## config.mk

```make
export PLATFORM = ihp-sg13g2
export DESIGN_NAME = mul_div_unit
export DESIGN_NICKNAME = d
export VERILOG_FILES = /design/src/rtl/riscv_pkg.sv /design/src/rtl/mul_div_unit_div_iter.sv /design/src/rtl/mul_div_unit.sv
export SDC_FILE = /design/constraint.sdc
export NUM_CORES = 2
export LEC_CHECK = 0
export ABC_AREA = 1
export BUFFER_PORTS_ARGS = -buffer_cell sg13g2_buf_4
export CORE_UTILIZATION = 50
export DETAILED_ROUTE_END_ITERATION = 8
export PLACE_DENSITY = 0.64
export SYNTH_ARGS = -nofsm -noshare
export SYNTH_HDL_FRONTEND = slang
export SYNTH_HIERARCHICAL = 1
export SYNTH_SLANG_ARGS = --single-unit
```

## constraint.sdc

```tcl
create_clock -name clk -period 14.2 [get_ports clk]
set_clock_uncertainty 0.1 [all_clocks]
set_input_delay 0.71 -clock clk [delete_from_list [all_inputs] [get_ports clk]]
set_output_delay 0.71 -clock clk [all_outputs]
set_load 0.02 [all_outputs]
```

## src/rtl/riscv_pkg.sv

```systemverilog
// Shared RV32 decode constants used by the execute-stage units.
package riscv_pkg;

  localparam logic [6:0] OPCODE_OP    = 7'b0110011;
  localparam logic [6:0] FUNC7_MULDIV = 7'b0000001;

  typedef enum logic [2:0] {
    MUL    = 3'd0,
    MULH   = 3'd1,
    MULHSU = 3'd2,
    MULHU  = 3'd3,
    DIV    = 3'd4,
    DIVU   = 3'd5,
    REM    = 3'd6,
    REMU   = 3'd7
  } m_func3_e;

endpackage

```

## src/rtl/mul_div_unit_div_iter.sv

```systemverilog
// Unsigned restoring divider: one quotient bit per cycle, XLEN cycles per divide.
module div_iter #(
  parameter int unsigned XLEN = 32
) (
  input  logic            clk,
  input  logic            rst_n,
  input  logic            start,
  input  logic [XLEN-1:0] dividend,
  input  logic [XLEN-1:0] divisor,
  output logic            done,
  output logic [XLEN-1:0] quotient,
  output logic [XLEN-1:0] remainder
);

  localparam int unsigned CW = $clog2(XLEN) + 1;
  localparam logic [CW-1:0] LAST = CW'(XLEN);

  logic            r_busy;
  logic [CW-1:0]   r_cnt;
  logic [XLEN-1:0] r_q;
  logic [XLEN-1:0] r_d;
  logic [XLEN-1:0] r_r;
  logic [XLEN:0]   w_shift;
  logic [XLEN:0]   w_diff;

  // The dividend is shifted out of r_q while quotient bits are shifted in.
  assign w_shift = {r_r, r_q[XLEN-1]};
  assign w_diff  = w_shift - {1'b0, r_d};
  assign done      = r_busy && (r_cnt == LAST);
  assign quotient  = r_q;
  assign remainder = r_r;

  always_ff @(posedge clk or negedge rst_n) begin
    if (!rst_n) begin
      r_busy <= 1'b0;
      r_cnt  <= '0;
      r_q    <= '0;
      r_d    <= '0;
      r_r    <= '0;
    end else if (start) begin
      r_busy <= 1'b1;
      r_cnt  <= '0;
      r_q    <= dividend;
      r_d    <= divisor;
      r_r    <= '0;
    end else if (done) begin
      r_busy <= 1'b0;
    end else if (r_busy) begin
      r_cnt <= r_cnt + 1'b1;
      if (!w_diff[XLEN]) begin
        r_r <= w_diff[XLEN-1:0];
        r_q <= {r_q[XLEN-2:0], 1'b1};
      end else begin
        r_r <= w_shift[XLEN-1:0];
        r_q <= {r_q[XLEN-2:0], 1'b0};
      end
    end
  end

endmodule

```

## src/rtl/mul_div_unit.sv

```systemverilog
// Sequential RV32M multiply/divide unit with valid/ready request and result handshakes.
module mul_div_unit
  import riscv_pkg::*;
#(
  parameter int unsigned XLEN       = 32,
  parameter bit          SIGN_FIXUP = 1'b1
) (
  input  logic            clk,
  input  logic            rst_n,
  input  logic            in_valid,
  output logic            in_ready,
  input  logic [6:0]      opcode,
  input  logic [2:0]      func3,
  input  logic [6:0]      func7,
  input  logic [XLEN-1:0] data1,
  input  logic [XLEN-1:0] data2,
  output logic            out_valid,
  input  logic            out_ready,
  output logic [XLEN-1:0] result
);

  typedef enum logic [1:0] {ST_IDLE, ST_MUL, ST_DIV, ST_DONE} mdu_state_e;

  localparam logic [XLEN-1:0] INT_MIN = {1'b1, {(XLEN-1){1'b0}}};

  mdu_state_e        r_state, w_next;
  logic [XLEN-1:0]   r_result;
  logic              r_is_rem, r_neg_q, r_neg_r;

  m_func3_e          w_f3;
  logic              w_accept, w_is_m, w_signed_div, w_div_zero, w_ovf, w_slow;
  logic              w_sa, w_sb;
  logic [2*XLEN-1:0] w_a_ext, w_b_ext, w_prod;
  logic [XLEN-1:0]   w_mag_a, w_mag_b, w_fast;
  logic              w_div_done;
  logic [XLEN-1:0]   w_quot, w_rem;

  assign w_f3         = m_func3_e'(func3);
  assign w_accept     = in_valid && (r_state == ST_IDLE);
  assign w_is_m       = (opcode == OPCODE_OP) && (func7 == FUNC7_MULDIV);
  assign w_signed_div = SIGN_FIXUP && ((w_f3 == DIV) || (w_f3 == REM));
  assign w_div_zero   = (data2 == '0);
  assign w_ovf        = w_signed_div && (data1 == INT_MIN) && (data2 == '1);
  assign w_slow       = w_is_m && func3[2] && !w_div_zero && !w_ovf;

  // Sign/zero-extend to 2*XLEN so one truncated multiply serves all four variants.
  assign w_sa    = (w_f3 == MULH) || (w_f3 == MULHSU);
  assign w_sb    = (w_f3 == MULH);
  assign w_a_ext = {{XLEN{w_sa & data1[XLEN-1]}}, data1};
  assign w_b_ext = {{XLEN{w_sb & data2[XLEN-1]}}, data2};
  assign w_prod  = w_a_ext * w_b_ext;

  assign w_mag_a = (w_signed_div && data1[XLEN-1]) ? -data1 : data1;
  assign w_mag_b = (w_signed_div && data2[XLEN-1]) ? -data2 : data2;

  always_comb begin
    w_fast = '0;
    if (w_is_m) begin
      case (w_f3)
        MUL:                  w_fast = w_prod[XLEN-1:0];
        MULH, MULHSU, MULHU:  w_fast = w_prod[2*XLEN-1:XLEN];
        default: begin
          if (w_div_zero)  w_fast = func3[1] ? data1 : '1;
          else if (w_ovf)  w_fast = func3[1] ? '0 : data1;
        end
      endcase
    end
  end

  div_iter #(.XLEN(XLEN)) u_div_iter (
    .clk       (clk),
    .rst_n     (rst_n),
    .start     (w_accept && w_slow),
    .dividend  (w_mag_a),
    .divisor   (w_mag_b),
    .done      (w_div_done),
    .quotient  (w_quot),
    .remainder (w_rem)
  );

  // ST_MUL is the single-cycle result stage shared by multiplies, special-case
  // divides and non-M encodings, so all of them see the same 1-cycle latency.
  always_comb begin
    w_next    = r_state;
    in_ready  = 1'b0;
    out_valid = 1'b0;
    case (r_state)
      ST_IDLE: begin
        in_ready = 1'b1;
        if (in_valid) w_next = w_slow ? ST_DIV : ST_MUL;
      end
      ST_MUL:  w_next = ST_DONE;
      ST_DIV:  if (w_div_done) w_next = ST_DONE;
      ST_DONE: begin
        out_valid = 1'b1;
        if (out_ready) w_next = ST_IDLE;
      end
      default: w_next = ST_IDLE;
    endcase
  end

  always_ff @(posedge clk or negedge rst_n) begin
    if (!rst_n) begin
      r_state  <= ST_IDLE;
      r_result <= '0;
      r_is_rem <= 1'b0;
      r_neg_q  <= 1'b0;
      r_neg_r  <= 1'b0;
    end else begin
      r_state <= w_next;
      if (w_accept) begin
        r_result <= w_fast;
        r_is_rem <= func3[1];
        r_neg_q  <= w_signed_div && (data1[XLEN-1] ^ data2[XLEN-1]);
        r_neg_r  <= w_signed_div && data1[XLEN-1];
      end else if ((r_state == ST_DIV) && w_div_done) begin
        if (r_is_rem) r_result <= r_neg_r ? -w_rem : w_rem;
        else          r_result <= r_neg_q ? -w_quot : w_quot;
      end
    end
  end

  assign result = r_result;

endmodule
```

# Word-level counts from Yosys, hierarchy flattened
# Index checks and enable logic that the tools add are counted.
# totals
register_bits	140
out_inout_bits	34
# classes
add_sub_neg	6
multipliers	1
n_eq_ne	17
n_mux	33
n_bitwise	3
reduce_logical	26
# op_table
operator	n
$mux 32	19
$neg 32->32	4
$eq 32x32->1 const B	2
$mul 33x33->64	1
$pmux 32 s2	1
$sub 33x32->33	1
$logic_not 32->1	1
$mux 6	3
$logic_and 1x1->1	13
$mux 2	4
$pmux 2 s4	1
$eq 7x1->1 const B	1
$eq 7x6->1 const B	1
$add 6x1->6 const B	1
$eq 3x2->1 const B	2
$eq 3x3->1 const B	2
$eq 6x6->1 const B	1
$ne 2x2->1 const B	3
$reduce_bool 2->1	3
$mux 1	5
$eq 2x2->1 const B	2
$eq 3x1->1 const B	1
$logic_not 3->1	1
$reduce_and 3->1	1
other kinds (9)	12

# Logic depth before layout (Yosys ltp)
# depth
ltp_word	9
ltp_mapped	76
ltp_nobuf	72

# Cells and area by module
# Netlist, hierarchy kept.
# modules_own_cells
module	instances	cells_each	area_each_um2	seq_area_each_um2
mul_div_unit	1	9015	90942.9	1812.6
div_iter	1	729	10685.5	5045.8

# Worst setup path after synthesis
# No wires, ideal clock.
# synth_timing
kind	input to register
from	input port func3[1]
to	register r_result[30], in the netlist result[30]
setup_time_ns	0.121
arrival_ns	4.976
path_slack_ns	9.003
cell_stages	52
path_buffers	5
path_cell_list	buf_4 nand3_1 nand2_2 inv_2 buf_8 nor2_2 buf_8 a22oi_1 nor2_2 xor2_1 nand2_2 buf_8 nor2_2 inv_2 a21o_1 nand2_1 buf_4 xnor2_1 [... 16 more ...] nand2_2 nand2_2 nand2_2 nand2_2 nand2_2 nand2_2 nand2_2 nand2_2 nand2_2 nand2_2 nand2_2 nand2_2 nand2_2 nand3_1 nand3_1 nand2_2 nand2_2 a21oi_2
# synth_via
elab_chain_len	9
elab_cells_between_ends	21
# synth_rtl
item	line	text
start, declared	mul_div_unit.sv:13	input logic [2:0] func3,
parallel branches: the longest is 6 deep, another holds $mul 33x33->64	n/a	
$pmux 32 s2 *	mul_div_unit.sv:59	case (w_f3)
$mux 32 *	mul_div_unit.sv:58	if (w_is_m) begin
$mux 32 *	mul_div_unit.sv:111	if (w_accept) begin
end signal, assigned	mul_div_unit.sv:112	r_result <= w_fast;
end signal, assigned	mul_div_unit.sv:117	if (r_is_rem) r_result <= r_neg_r ? -w_rem : w_rem;
end signal, assigned	mul_div_unit.sv:118	else r_result <= r_neg_q ? -w_quot : w_quot;
end, declared	mul_div_unit.sv:27	logic [XLEN-1:0] r_result;
# Mark *: on every way between the ends.
# A chain may end at the register's enable or synchronous reset.

# Worst setup path after layout
# layout_timing
from	input port data2[8]
to	register r_result[28], in the netlist result[28]
# layout_via
elab_chain_len	7
elab_cells_between_ends	9
# layout_rtl
item	line	text
start, declared	mul_div_unit.sv:16	input logic [XLEN-1:0] data2,
parallel branches: the longest is 4 deep, another holds $mul 33x33->64	n/a	
$pmux 32 s2 *	mul_div_unit.sv:59	
$mux 32 *	mul_div_unit.sv:58	
$mux 32 *	mul_div_unit.sv:111	
# Marks and branches as above.

==> impl.org <==
** Outcome
- The flow ran to the end, but the final reports show violations.
- Violated checks :: fanout limit

** Global routing
- The number of antenna violations at the first check in global routing is 0.
- First-pass GRT wire length :: 387000 µm
- The number of global-route vias before repair came to 56.9k.
- Grt total ovfl :: 0
- Tot GR Track Use :: 0.138
- Entering global routing, the biggest net connects 17 pins.

** Drt
- Using the TritonRoute via totals, the vias-per-cell ratio works out to 6.02.
- The final layout contains routed wiring with a total length of 259000 µm.
- The detail route stage leaves a number of antenna-violating nets equal to 0.
- For this run, the detailed router's first-pass iteration total came to 5.
- In this run, the number of DRC markers left after iteration 0 of detailed routing was 3936.
- Dividing the detail-routed wire length by the instance count gives 26.2 µm.
- The detailed router placed 59.5k vias in this run.
- DRC Markers :: 0

** Floorplan
- The design received a total of 0 well taps at floorplan.
- Area of the die :: 236000 µm²
- In this run the count of I/O pins placed on the die edge is 119.
- Row generation in the floorplan step produced 118 rows.
- After floorplanning, the core was sized to cover 201000 µm².
- Measured along the x axis, the die boundary spans 486 µm.
- Measured along the y axis, the die boundary spans 486 µm.
- For this configuration, the core starts out at a cell density of 0.506.

** Placed design
- Input/output buffers :: 118
- Gpl congestion :: 0.525
- Pre-CTS worst setup slack :: 7.55 ns
- Detailed placement ended at an HPWL of 228000 µm.

** STA
- Headroom to the max-slew limit came out at 0.769.
- At the pin with the least slew margin, the transition time is 0.579 ns.
- Setup violations remaining at the end of the flow were counted as 0.
- Summed over all failing endpoints, the final setup total negative slack is 0 ns.
- Pins over their fanout limit :: 1
- Of the available clock period, the critical path in the final layout requires 0.458.
- Setup repair after global routing left no endpoint under its margin.
- Achievable Freq :: 154 MHz
- The total count of max-transition violations in the final report came to 0.
- Clock period minus worst slack :: 6.51 ns
- The number of failing hold endpoints at the final stage came to 0.
- Setup slack on the critical path of the routed design comes to 7.69 ns.

** Yosys
- Of the synthesized area, sequential elements account for 0.0675.
- YS warnings :: 4
- After synthesis, the cell types taking the most area are sg13g2_xor2_1 (17%), sg13g2_xnor2_1 (13%), sg13g2_nand2_1 (13%).
- Cell type with the largest total area after synthesis :: sg13g2_xor2_1
- After synthesis, the netlist uses 41 different library cells.
- The share of synthesized area in the top cell type comes to 0.171.
- Among all flip-flop cells after synthesis, the most frequent one is sg13g2_dfrbpq_1.
- Seq cells post-synth :: 140
- After synthesis, the mean cell area works out to 10.4 µm².
- Top cell types by occurrence after synthesis :: sg13g2_nand2_1 (1829), sg13g2_xor2_1 (1194), sg13g2_inv_1 (1006)
- When the netlist entered floorplanning its net count stood at 9829.
- Most numerous cell in the Yosys netlist :: sg13g2_nand2_1
- Synthesized instance count :: 9744
- Area of the mapped netlist :: 102000 µm²

** Finish
- Proportion of layout cells with a drive suffix above 1 :: 0.0540
- From synthesis to final layout, the design area changed by 0.680%.
- # nets final :: 9964
- The number of antenna diodes in the final layout is 0.
- Once layout is complete, the utilization of the core stands at 0.510.

** Setup path
- The worst setup path is captured at a flip-flop.
- STA classifies the critical path startpoint as a primary input.
- Data on the critical path arrives at its endpoint at 6.57 ns.
- Cell type with the highest occurrence count on the critical path :: sg13g2_nand2_2
- Critical-path top delay cell :: sg13g2_xnor2_1
- Required arrival time at the worst endpoint :: 14.26 ns
- For this run, the slowest stage of the critical path takes 0.33 ns.
- Of all nets on the critical path, the largest fanout is 8.
- The critical path is of the primary input to flip-flop type.

** Min path
- The min-delay analysis places its worst path in the category flip-flop to flip-flop.

** Flow run
- The tool flagged a number of max-cap violations equal to 0.

** CTS
- The clock passes through at most 3 buffers.
- TritonCTS created 49 clock buffers.
- Root cell of the clock tree :: sg13g2_buf_16
- Clock-pin slew was measured on the worst setup and hold paths at 0.02 ns.
- Clk Latency, worst-skew pair :: 0.29 ns
- Hold_buf cts :: 0
- Total number of clock tree sinks :: 140
- After clock tree synthesis, the repair step resized 0 gates.
- Total setup buffers inserted after CTS :: 0
- Htree depth :: 5
- Clock tree from TritonCTS :: done
==> worst paths after layout <==
path / end / cells past startpoint / slack, ns / from
max in group asynchronous: u_div_iter/quotient[17] / 6 / 12.09 / rst_n
worst min register to register: u_div_iter/r_cnt[5] / 1 / 0.19 / u_div_iter/r_cnt[5]
worst max-delay path: result[28] / 43 / 7.69 / data2[8]
worst max register to register: result[31] / 42 / 9.84 / u_div_iter/remainder[0]
min in group asynchronous: result[7] / 1 / 0.53 / rst_n
worst min-delay path: u_div_iter/r_cnt[5] / 1 / 0.19 / u_div_iter/r_cnt[5]
==> cell type report <==
cell class / instances / area (µm²)
multi-input cells: 8044 / 82200
clock buffers: 49 / 2220
fillers: 12769 / 98500
flip-flops and latches: 140 / 6860
repair buffers: 593 / 5160
clock inverters: 12 / 65.3
inverters: 1051 / 5840
==> state kept, by name, indices dropped and copies added, names as in the netlist <==
signal,cells
r_neg_q,1
u_div_iter/r_cnt,6
u_div_iter/remainder,32
r_neg_r,1
u_div_iter/quotient,32
result,32
r_is_rem,1
u_div_iter/r_busy,1
r_state,2
u_div_iter/r_d,32
==> placed cells by master (no fill, tap or decap), types with 263 or more instances in the layout <==
master / instances
sg13g2_nand3_1: 388
sg13g2_xor2_1: 1194
sg13g2_nand2b_1: 322
sg13g2_inv_1: 1018
sg13g2_nand2_1: 1829
sg13g2_a21o_1: 263
sg13g2_o21ai_1: 486
sg13g2_and2_1: 311
sg13g2_nor2_1: 758
sg13g2_a21oi_1: 755
sg13g2_xnor2_1: 937
sg13g2_buf_1: 475
==> per-stage QoR <==
stage | instances | area, µm² | hold WS [ns]
global placement | 9828 | 100000 | 0.175
CTS | 9889 | 102000 | 0.190
global route | 9889 | 102000 | 0.203
detailed placement | 9828 | 100000 | 0.183
finish | 9889 | 102000 | 0.185
floorplan | 9744 | 102000 | 0.162
==> worst max-delay path, delay by kind of cell <==
family                 cells  cell delay, ns
AND/OR/NAND/NOR           20            1.74
AO/OA/AOI/OAI              4            0.58
buffers and inverters      5            0.94
XOR/XNOR                  14            2.60
==> routing by layer <==
layer   GRT usage  vias up  routed length (µm)
Metal5    0.00125        -                 978
Metal1          -    30613                   -
Metal3      0.240     1879              123000
Metal4    0.00512       54               15500
Metal2      0.310    26945              120000
==> kinds of logic after synthesis <==
family	synth area share
buffers and inverters	0.124
xor gates and xnor gates	0.304
AOI/OAI and AO/OA	0.161
and+or+nand+nor	0.340
DFF	0.0675
muxes	0.00321
Power is left out: the tool's default activity adds up to more than one toggle a clock period on the data nets, which glitch-free logic cannot reach.
